==> src/rtl/fir_xifu_ex_pkg.sv <==
// Shared types and constants for the FIR XIF coprocessor execute stage.
package fir_xifu_ex_pkg;

  localparam int unsigned DOTP_LANE_W = 16;
  localparam int unsigned DOTP_LANES  = 2;
  localparam int unsigned REG_AW      = 5;

  typedef enum logic [1:0] {
    INVALID  = 2'd0,
    XFIRLW   = 2'd1,
    XFIRSW   = 2'd2,
    XFIRDOTP = 2'd3
  } instr_e;

  typedef enum logic [1:0] {
    IDLE     = 2'd0,
    MEM_REQ  = 2'd1,
    MEM_WAIT = 2'd2,
    WB       = 2'd3
  } ex_state_e;

  typedef struct packed {
    instr_e              instr;
    logic [REG_AW-1:0]   rs1;
    logic [REG_AW-1:0]   rs2;
    logic [REG_AW-1:0]   rd;
    logic [31:0]         base;
    logic [31:0]         offset;
  } id_ex_t;

  typedef struct packed {
    logic [REG_AW-1:0] waddr;
    logic [31:0]       wdata;
  } ex_wb_t;

  // Register fields are 5 bits wide but the internal file may be smaller.
  function automatic logic [REG_AW-1:0] reg_idx(input logic [REG_AW-1:0] r,
                                                input int unsigned nregs);
    return REG_AW'(32'(r) % nregs);
  endfunction

endpackage

==> src/rtl/fir_xifu_ex_if.sv <==
// XIF memory request/result channel between the execute stage and the core.
interface fir_xifu_ex_if #(
  parameter int unsigned ID_WIDTH = 4
) ();

  logic                valid;
  logic                ready;
  logic [31:0]         addr;
  logic                we;
  logic [31:0]         wdata;
  logic [ID_WIDTH-1:0] id;
  logic                result_valid;
  logic [31:0]         rdata;

  modport master (
    output valid, addr, we, wdata, id,
    input  ready, result_valid, rdata
  );

  modport slave (
    input  valid, addr, we, wdata, id,
    output ready, result_valid, rdata
  );

endinterface

==> src/rtl/fir_xifu_dotp.sv <==
// Combinational packed 2x16-bit signed multiply-accumulate: c + a.lo*b.lo + a.hi*b.hi.
module fir_xifu_dotp
  import fir_xifu_ex_pkg::*;
(
  input  logic [31:0] a_i,
  input  logic [31:0] b_i,
  input  logic [31:0] c_i,
  output logic [31:0] res_o
);

  logic signed [2*DOTP_LANE_W-1:0] lane_prod [DOTP_LANES];

  for (genvar gi = 0; gi < DOTP_LANES; gi++) begin : g_lane
    logic signed [DOTP_LANE_W-1:0] a_lane;
    logic signed [DOTP_LANE_W-1:0] b_lane;
    assign a_lane        = a_i[gi*DOTP_LANE_W +: DOTP_LANE_W];
    assign b_lane        = b_i[gi*DOTP_LANE_W +: DOTP_LANE_W];
    assign lane_prod[gi] = a_lane * b_lane;
  end

  // Plain 32-bit wrap; no saturation on the accumulate.
  assign res_o = c_i + lane_prod[0] + lane_prod[1];

endmodule

==> src/rtl/fir_xifu_ex.sv <==
// Execute stage of the FIR XIF coprocessor: load/store address generation and
// memory handshake, packed dot-product MAC, and register-file writeback.
module fir_xifu_ex
  import fir_xifu_ex_pkg::*;
#(
  parameter int unsigned ID_WIDTH = 4,
  parameter int unsigned NREGS    = 32
) (
  input  logic                clk_i,
  input  logic                rst_i,
  input  logic                clear_i,
  input  logic                valid_i,
  input  instr_e              instr_i,
  input  logic [31:0]         base_i,
  input  logic [31:0]         offset_i,
  input  logic [4:0]          rs1_i,
  input  logic [4:0]          rs2_i,
  input  logic [4:0]          rd_i,
  input  logic [ID_WIDTH-1:0] id_i,
  output logic                ready_o,
  output logic [4:0]          rf_raddr_a_o,
  output logic [4:0]          rf_raddr_b_o,
  output logic [4:0]          rf_raddr_c_o,
  input  logic [31:0]         rf_rdata_a_i,
  input  logic [31:0]         rf_rdata_b_i,
  input  logic [31:0]         rf_rdata_c_i,
  output logic                rf_we_o,
  output logic [4:0]          rf_waddr_o,
  output logic [31:0]         rf_wdata_o,
  fir_xifu_ex_if.master       mem,
  output logic                done_o,
  output logic [ID_WIDTH-1:0] done_id_o
);

  ex_state_e           state_reg, state_next;
  logic                kill_reg, kill_next;
  instr_e              instr_reg;
  logic [ID_WIDTH-1:0] id_reg;
  logic [31:0]         addr_reg;
  logic [31:0]         sdata_reg;
  ex_wb_t              wb_reg;

  id_ex_t      id_ex;
  logic        accept;
  logic        load_capture;
  logic [31:0] dotp_res;

  assign id_ex = '{instr: instr_i, rs1: rs1_i, rs2: rs2_i, rd: rd_i,
                   base: base_i, offset: offset_i};

  assign rf_raddr_a_o = reg_idx(id_ex.rs1, NREGS);
  assign rf_raddr_b_o = reg_idx(id_ex.rs2, NREGS);
  assign rf_raddr_c_o = reg_idx(id_ex.rd, NREGS);

  fir_xifu_dotp u_dotp (
    .a_i   (rf_rdata_a_i),
    .b_i   (rf_rdata_b_i),
    .c_i   (rf_rdata_c_i),
    .res_o (dotp_res)
  );

  assign ready_o = (state_reg == IDLE);
  // A flush presented alongside a new instruction drops that instruction.
  assign accept  = valid_i && ready_o && !clear_i && (id_ex.instr != INVALID);

  assign load_capture = (state_reg == MEM_WAIT) && mem.result_valid && !kill_reg
                        && !clear_i && (instr_reg == XFIRLW);

  always_comb begin
    state_next = state_reg;
    kill_next  = kill_reg;
    unique case (state_reg)
      IDLE: begin
        if (accept) begin
          state_next = (id_ex.instr == XFIRDOTP) ? WB : MEM_REQ;
        end
      end
      MEM_REQ: begin
        // Once the request is accepted the result must still be drained.
        if (mem.ready) begin
          state_next = MEM_WAIT;
          kill_next  = clear_i;
        end else if (clear_i) begin
          state_next = IDLE;
        end
      end
      MEM_WAIT: begin
        if (mem.result_valid) begin
          state_next = (kill_reg || clear_i) ? IDLE : WB;
        end else if (clear_i) begin
          kill_next = 1'b1;
        end
      end
      WB: begin
        state_next = IDLE;
      end
      default: begin
        state_next = IDLE;
      end
    endcase
    if (state_next == IDLE) begin
      kill_next = 1'b0;
    end
  end

  always_ff @(posedge clk_i) begin
    if (rst_i) begin
      state_reg <= IDLE;
      kill_reg  <= 1'b0;
      instr_reg <= INVALID;
      id_reg    <= '0;
      addr_reg  <= '0;
      sdata_reg <= '0;
      wb_reg    <= '0;
    end else begin
      state_reg <= state_next;
      kill_reg  <= kill_next;
      if (accept) begin
        instr_reg    <= id_ex.instr;
        id_reg       <= id_i;
        addr_reg     <= id_ex.base + id_ex.offset;
        sdata_reg    <= rf_rdata_b_i;
        wb_reg.waddr <= reg_idx(id_ex.rd, NREGS);
        wb_reg.wdata <= dotp_res;
      end else if (load_capture) begin
        wb_reg.wdata <= mem.rdata;
      end
    end
  end

  assign mem.valid = (state_reg == MEM_REQ);
  assign mem.addr  = addr_reg;
  assign mem.we    = (instr_reg == XFIRSW);
  assign mem.wdata = sdata_reg;
  assign mem.id    = id_reg;

  assign rf_we_o    = (state_reg == WB) && !clear_i && (instr_reg != XFIRSW);
  assign rf_waddr_o = wb_reg.waddr;
  assign rf_wdata_o = wb_reg.wdata;
  assign done_o     = (state_reg == WB) && !clear_i;
  assign done_id_o  = id_reg;

endmodule

==> src/flat_wrapper.sv <==
// flat-port wrapper written by rule: the top's interface ports become plain ports
module fir_xifu_ex_flat import fir_xifu_ex_pkg::*;
#(
  parameter int unsigned ID_WIDTH = 4,
  parameter int unsigned NREGS    = 32
)
  (clk_i, rst_i, clear_i, valid_i, instr_i, base_i, offset_i, rs1_i, rs2_i, rd_i, id_i, ready_o, rf_raddr_a_o, rf_raddr_b_o, rf_raddr_c_o, rf_rdata_a_i, rf_rdata_b_i, rf_rdata_c_i, rf_we_o, rf_waddr_o, rf_wdata_o, done_o, done_id_o, mem_valid, mem_addr, mem_we, mem_wdata, mem_id, mem_ready, mem_result_valid, mem_rdata);
  fir_xifu_ex_if #(.ID_WIDTH(ID_WIDTH)) mem_i ();
  input  logic clk_i;
  input  logic rst_i;
  input  logic clear_i;
  input  logic valid_i;
  input  instr_e instr_i;
  input  logic [31:0] base_i;
  input  logic [31:0] offset_i;
  input  logic [4:0] rs1_i;
  input  logic [4:0] rs2_i;
  input  logic [4:0] rd_i;
  input  logic [ID_WIDTH-1:0] id_i;
  output logic ready_o;
  output logic [4:0] rf_raddr_a_o;
  output logic [4:0] rf_raddr_b_o;
  output logic [4:0] rf_raddr_c_o;
  input  logic [31:0] rf_rdata_a_i;
  input  logic [31:0] rf_rdata_b_i;
  input  logic [31:0] rf_rdata_c_i;
  output logic rf_we_o;
  output logic [4:0] rf_waddr_o;
  output logic [31:0] rf_wdata_o;
  output logic done_o;
  output logic [ID_WIDTH-1:0] done_id_o;
  output wire logic [$bits(mem_i.valid)-1:0] mem_valid;
  output wire logic [$bits(mem_i.addr)-1:0] mem_addr;
  output wire logic [$bits(mem_i.we)-1:0] mem_we;
  output wire logic [$bits(mem_i.wdata)-1:0] mem_wdata;
  output wire logic [$bits(mem_i.id)-1:0] mem_id;
  input wire logic [$bits(mem_i.ready)-1:0] mem_ready;
  input wire logic [$bits(mem_i.result_valid)-1:0] mem_result_valid;
  input wire logic [$bits(mem_i.rdata)-1:0] mem_rdata;
  assign mem_valid = mem_i.valid;
  assign mem_addr = mem_i.addr;
  assign mem_we = mem_i.we;
  assign mem_wdata = mem_i.wdata;
  assign mem_id = mem_i.id;
  assign mem_i.ready = mem_ready;
  assign mem_i.result_valid = mem_result_valid;
  assign mem_i.rdata = mem_rdata;
  fir_xifu_ex #(.ID_WIDTH(ID_WIDTH), .NREGS(NREGS)) u_core (.clk_i(clk_i), .rst_i(rst_i), .clear_i(clear_i), .valid_i(valid_i), .instr_i(instr_i), .base_i(base_i), .offset_i(offset_i), .rs1_i(rs1_i), .rs2_i(rs2_i), .rd_i(rd_i), .id_i(id_i), .ready_o(ready_o), .rf_raddr_a_o(rf_raddr_a_o), .rf_raddr_b_o(rf_raddr_b_o), .rf_raddr_c_o(rf_raddr_c_o), .rf_rdata_a_i(rf_rdata_a_i), .rf_rdata_b_i(rf_rdata_b_i), .rf_rdata_c_i(rf_rdata_c_i), .rf_we_o(rf_we_o), .rf_waddr_o(rf_waddr_o), .rf_wdata_o(rf_wdata_o), .mem(mem_i), .done_o(done_o), .done_id_o(done_id_o));
endmodule
==> config.mk <==
export PLATFORM = asap7
export DESIGN_NAME = fir_xifu_ex_flat
export DESIGN_NICKNAME = d
export VERILOG_FILES = /design/src/rtl/fir_xifu_ex_pkg.sv /design/src/rtl/fir_xifu_ex_if.sv /design/src/rtl/fir_xifu_dotp.sv /design/src/rtl/fir_xifu_ex.sv /design/src/flat_wrapper.sv
export SDC_FILE = /design/constraint.sdc
export NUM_CORES = 2
export LEC_CHECK = 0
export ABC_AREA = 0
export BUFFER_PORTS_ARGS = -buffer_cell BUFx3_ASAP7_75t_R
export CAP_MARGIN = 5
export CORE_MARGIN = 1
export CORE_UTILIZATION = 56
export CORNER = WC
export DETAILED_ROUTE_END_ITERATION = 8
export PLACE_DENSITY_LB_ADDON = 0.3
export SKIP_CTS_REPAIR_TIMING = 1
export SLEW_MARGIN = 20
export SYNTH_ARGS = -nofsm -noshare
export SYNTH_HDL_FRONTEND = slang
export SYNTH_HIERARCHICAL = 1
export SYNTH_MINIMUM_KEEP_SIZE = 0
export SYNTH_SLANG_ARGS = --single-unit
==> constraint.sdc <==
# times in ps, capacitances in fF
create_clock -name clk_i -period 1815 [get_ports clk_i]
set_input_delay 181.5 -clock clk_i [delete_from_list [all_inputs] [get_ports clk_i]]
set_output_delay 181.5 -clock clk_i [all_outputs]
set_load 0.5 [all_outputs]
---- After elaboration in Yosys (flattened, before gate mapping) ----
Cells that the tools add are included.
W data, S select, Z words.
storage, ports and cells
  register bits ........................... 110
  latch bits .............................. 0
  memory bits (writable) .................. 0
  ROM bits ................................ 0
  output and inout port bits .............. 129
  memories kept ........................... 0
operators by class
  add/sub/neg operators ................... 3
  multipliers ............................. 2
  div/mod/pow operators ................... 0
  magnitude comparators ................... 0
  eq/ne operators ......................... 10
  shifts and indexed selects .............. 0
  multiplexer cells ....................... 13
  bitwise gates (word level) .............. 0
  reductions and logical operators ........ 19
operators by type and width
  kind                  number
  $add A32 B32 Y32      3
  $mul A16 B16 Y32      2
  $mux W32              2
  $mux W2               6
  $logic_and A1 B1 Y1   9
  $eq A2 B2 Y1 const B  4
  $pmux W2 S4           1
  $ne A2 B2 Y1 const B  3
  $reduce_bool A2 Y1    3
  $eq A2 B1 Y1 const B  2
  $logic_not A2 Y1      2
  $reduce_and A4 Y1     1
  $mux W1               3
  $logic_not A1 Y1      2
  $ne A2 B1 Y1 const B  1
  $pmux W1 S2           1
  $reduce_or A2 Y1      1
  $logic_or A1 B1 Y1    1

---- Logic depth before layout (Yosys ltp) ----
  depth after elaboration ................. 8
  gate-level depth with buffers ........... 35
  depth with buffers taken out ............ 31

---- By module ----
The synthesis kept the hierarchy.
by module, submodules not included
  module         instances  cells an instance  area an instance (um^2)  sequential area each (um^2)
  fir_xifu_dotp  1          2703               286.978                  0.000
  fir_xifu_ex    1          979                114.584                  32.076

---- Worst setup path before layout ----
Ideal clock, no wire load.
  path type ............................... in2reg
  start ................................... in rf_rdata_b_i[0]
  end ..................................... reg u_core.wb_reg, in the netlist u_core/rf_wdata_o[31]
  arrival ................................. 1833.2 ps
  required time ........................... 1806.8 ps
  slack ................................... -26.5 ps
  cell stages on the path ................. 28
  cells stage by stage .................... BUFx2 -> NAND2x2 -> INVx1 -> FAx1 -> FAx1 -> FAx1 -> INVx1 -> FAx1 -> INVx1 -> FAx1 -> INVx1 -> FAx1 -> INVx1 -> FAx1 -> INVx1 -> FAx1 -> XOR2x2 -> AND3x1 -> AOI211x1 -> MAJx2 -> MAJx2 -> OA21x2 -> AO22x1 -> XNOR2x1 -> AND2x2 -> AO21x1 -> OA211x2 -> BUFx3
between the ends
  word-level cells in the longest chain between the ends .. 4
RTL lines
  item                           line                 text
  start: declaration             flat_wrapper.sv:25   input logic [31:0] rf_rdata_b_i;
  $mul A16 B16 Y32               fir_xifu_dotp.sv:18  assign lane_prod[gi] = a_lane * b_lane;
  $add A32 B32 Y32 (2 in a row)  fir_xifu_dotp.sv:22  assign res_o = c_i + lane_prod[0] + lane_prod[1];
  net u_core.dotp_res[31]        fir_xifu_ex.sv:46    logic [31:0] dotp_res;
  $mux W32                       fir_xifu_ex.sv:118   if (accept) begin
  end: declaration               fir_xifu_ex.sv:41    ex_wb_t wb_reg;
The timed path passes the listed nets, and every way through them passes these cells.
A chain may end at the register's enable or synchronous reset.

---- Final worst setup path ----
  start ................................... in rf_rdata_b_i[17]
  end ..................................... reg u_core.wb_reg, in the netlist u_core/rf_wdata_o[29]
between the ends
  word-level cells in the longest chain between the ends .. 3
RTL lines
  item                     line
  $mul A16 B16 Y32         fir_xifu_dotp.sv:18
  $add A32 B32 Y32         fir_xifu_dotp.sv:22
  net u_core.dotp_res[29]  fir_xifu_ex.sv:46
  $mux W32                 fir_xifu_ex.sv:118
The timed path passes the listed nets, and every way through them passes these cells.

==> results.md <==
- Status: complete, no violations
- CP endpoint kind: register
- Post-synth top cells: 993 x INVx1, 562 x FAx1, 518 x AND2x2, 241 x BUFx2, 169 x NAND2x1
- Number of distinct library cells after synthesis: 50
- Syn. warnings: 34
- Number of global-route vias before repair: 26862
- Clk pin slew, worst setup/hold paths: 32 ps
- Final std cells w/o fill: 4047
- CP Data Arrival Time: 1811 ps
- H-tree depth: 3
- IO Pins: 348
- ANT nets after route: 0
- CTS tree: done
- Hold Path Cell Cnt: 2
- Max_cap viols: 0
- Via density per instance: 6.80
- Top cell type's share of synthesized area: 0.286
- Nets@finish: 4577
- Starting DRT DRC Count: 682
- Mapped Area: 402 um2
- First-pass GRT wire length: 13800 um
- Syn_nets: 4463
- Remaining DRCs: 0
- Pre-antenna DRT Iters: 6
- GRT Resource Usage Total: 0.130
- P&R area growth vs syn: 5.48%
- Fraction of layout instances using a drive strength above 1: 0.405
- RSZ-0062 raised after global routing: false
- Crit path setup slack, layout: 84.4 ps
- DRT Wirelength: 8760 um
- Min Clock Period, post-route: 1731 ps
- Number of max-slew violations in the final report: 0
- Max_slew headroom: 0.268
- Clock Tree Buf Depth: 2
- Die H: 28.8 um
- Fin. Hold Viols: 0
- Critical path startpoint category: input pin
- Seq/Total Area, Yosys: 0.0799
- Post-synthesis register bit count: 110
- WL/cell: 2.16 um
- Top cells by area, synth: FAx1 29%, AND2x2 11%, INVx1 11%, DFFHQNx1 8.0%, XNOR2x2 6.0%
- Pre-CTS setup slack: -4.78 ps
- Vias: 27517
- Dpl cells: 4023
- Largest area contributor in the netlist: FAx1
- Worst path most repeated cell: FAx1
- Clock Tree Root: BUFx8
- Number of CTS-inserted buffers: 9
- # port buffers: 327
- Worst-path maximum fanout: 15
- Final Skew: 6.09 ps
- DIE AREA: 828 um2
- Ys flop type: DFFHQNx1
- Average cell area after synthesis: 0.109 um2
- RePlAce Congestion: 0.616
- Synthesized instance count: 3682
- CTS sink cnt: 110
- Max Fclk: 578 MHz
- Slowest stage delay, CP: 179 ps
- N_diodes: 0
- WP data required: 1895 ps
- R2R depth: 7
- Final period utilization: 0.953
- Initial Utilization: 0.568
- Hold Slack: 99.0 ps
- Crit Path Category: in2reg
- Grt ovf: 0
- HP Class: reg2reg
- Clock Latency Late Sink: 89 ps
- CP max stage cell: FAx1
- Largest net degree at the start of global routing: 91
- Most common cell in the netlist: INVx1
- Die X: 28.8 um
- Final HPWL DP: 7470 um
- Fraction of registers with async set/reset: 0
- Least-Margin Pin Slew: 234 ps
- Final setup vio count: 0
- FP Rows: 98
- Core area: 707 um2
[logic make-up after synthesis]
kind of cell / Yosys count / share of synthesized area
AO/OA/AOI/OAI: 390 / 0.112
adder cells (fa/ha/maj): 635 / 0.310
flip-flops: 110 / 0.0799
buffers and inverters: 1277 / 0.162
XOR/XNOR: 306 / 0.123
AND/OR/NAND/NOR: 964 / 0.213
[routing by layer]
layer	global-route usage	vias to the layer above	routed length, um
M1	-	9667	-
M2	0.280	15920	2880
M3	0.293	1620	4800
M4	0.0177	302	691
M5	0.0366	8	385
M6	0.000223	0	1
M7	0	-	0
[final cells by class]
cell class	instances	area, um2
Multi-Input combinational cell	2295	304
Fill cell	3974	284
Inverter	994	43.5
Timing Repair Buffer	386	33.3
Sequential cell	110	32.1
Tap cell	246	7.17
Clock buffer	14	2.71
Clock inverter	2	0.394
[through the flow]
stage | cell area [um2] | TNS [ps] | utilization
floorplan | 402 | 0 | -
global placement | 420 | 0 | 0.593
detailed placement | 420 | -4.78 | 0.593
CTS | 423 | 0 | 0.598
global route | 424 | 0 | 0.599
finish | 424 | 0 | 0.599
[placed cells by master (no fill, tap or decap), drive strengths merged, types with 27 or more instances in the layout]
master | Yosys | routed
AOI21 | 27 | 27
NAND2 | 170 | 170
NOR2 | 93 | 93
AND4 | 28 | 28
XNOR2 | 163 | 163
DFFHQN | 110 | 110
AO21 | 118 | 118
XOR2 | 143 | 143
BUF | 283 | 400
FA | 562 | 562
OA211 | 109 | 109
AND2 | 518 | 518
OA21 | 47 | 47
OR2 | 70 | 70
AND3 | 58 | 58
INV | 994 | 995
MAJ | 73 | 73
[path summary, 6_finish.rpt]
check | startpoint | to | slack [ps]
worst max-delay path | rf_rdata_b_i[17] | u_core/rf_wdata_o[29]$_SDFFE_PP0P_ | 84
worst min-delay path | u_core/mem.addr[27]$_SDFFE_PP0P_ | u_core/mem.addr[27]$_SDFFE_PP0P_ | 99
worst max register to register | u_core/state_reg[1]$_SDFF_PP0_ | u_core/mem.addr[28]$_SDFFE_PP0P_ | 1195
worst min register to register | u_core/mem.addr[27]$_SDFFE_PP0P_ | u_core/mem.addr[27]$_SDFFE_PP0P_ | 99
[worst max-delay path: cells and delay by family]
kind / cells / cell delay [ps]
AO/OA/AOI/OAI: 7 / 272
buffers and inverters: 8 / 290
AND/OR/NAND/NOR: 4 / 183
XOR/XNOR: 1 / 38
adder cells (fa/ha/maj): 10 / 837
Power is not shown: default switching activity piles up to over one toggle a cycle in this logic, so the estimate is an artifact.
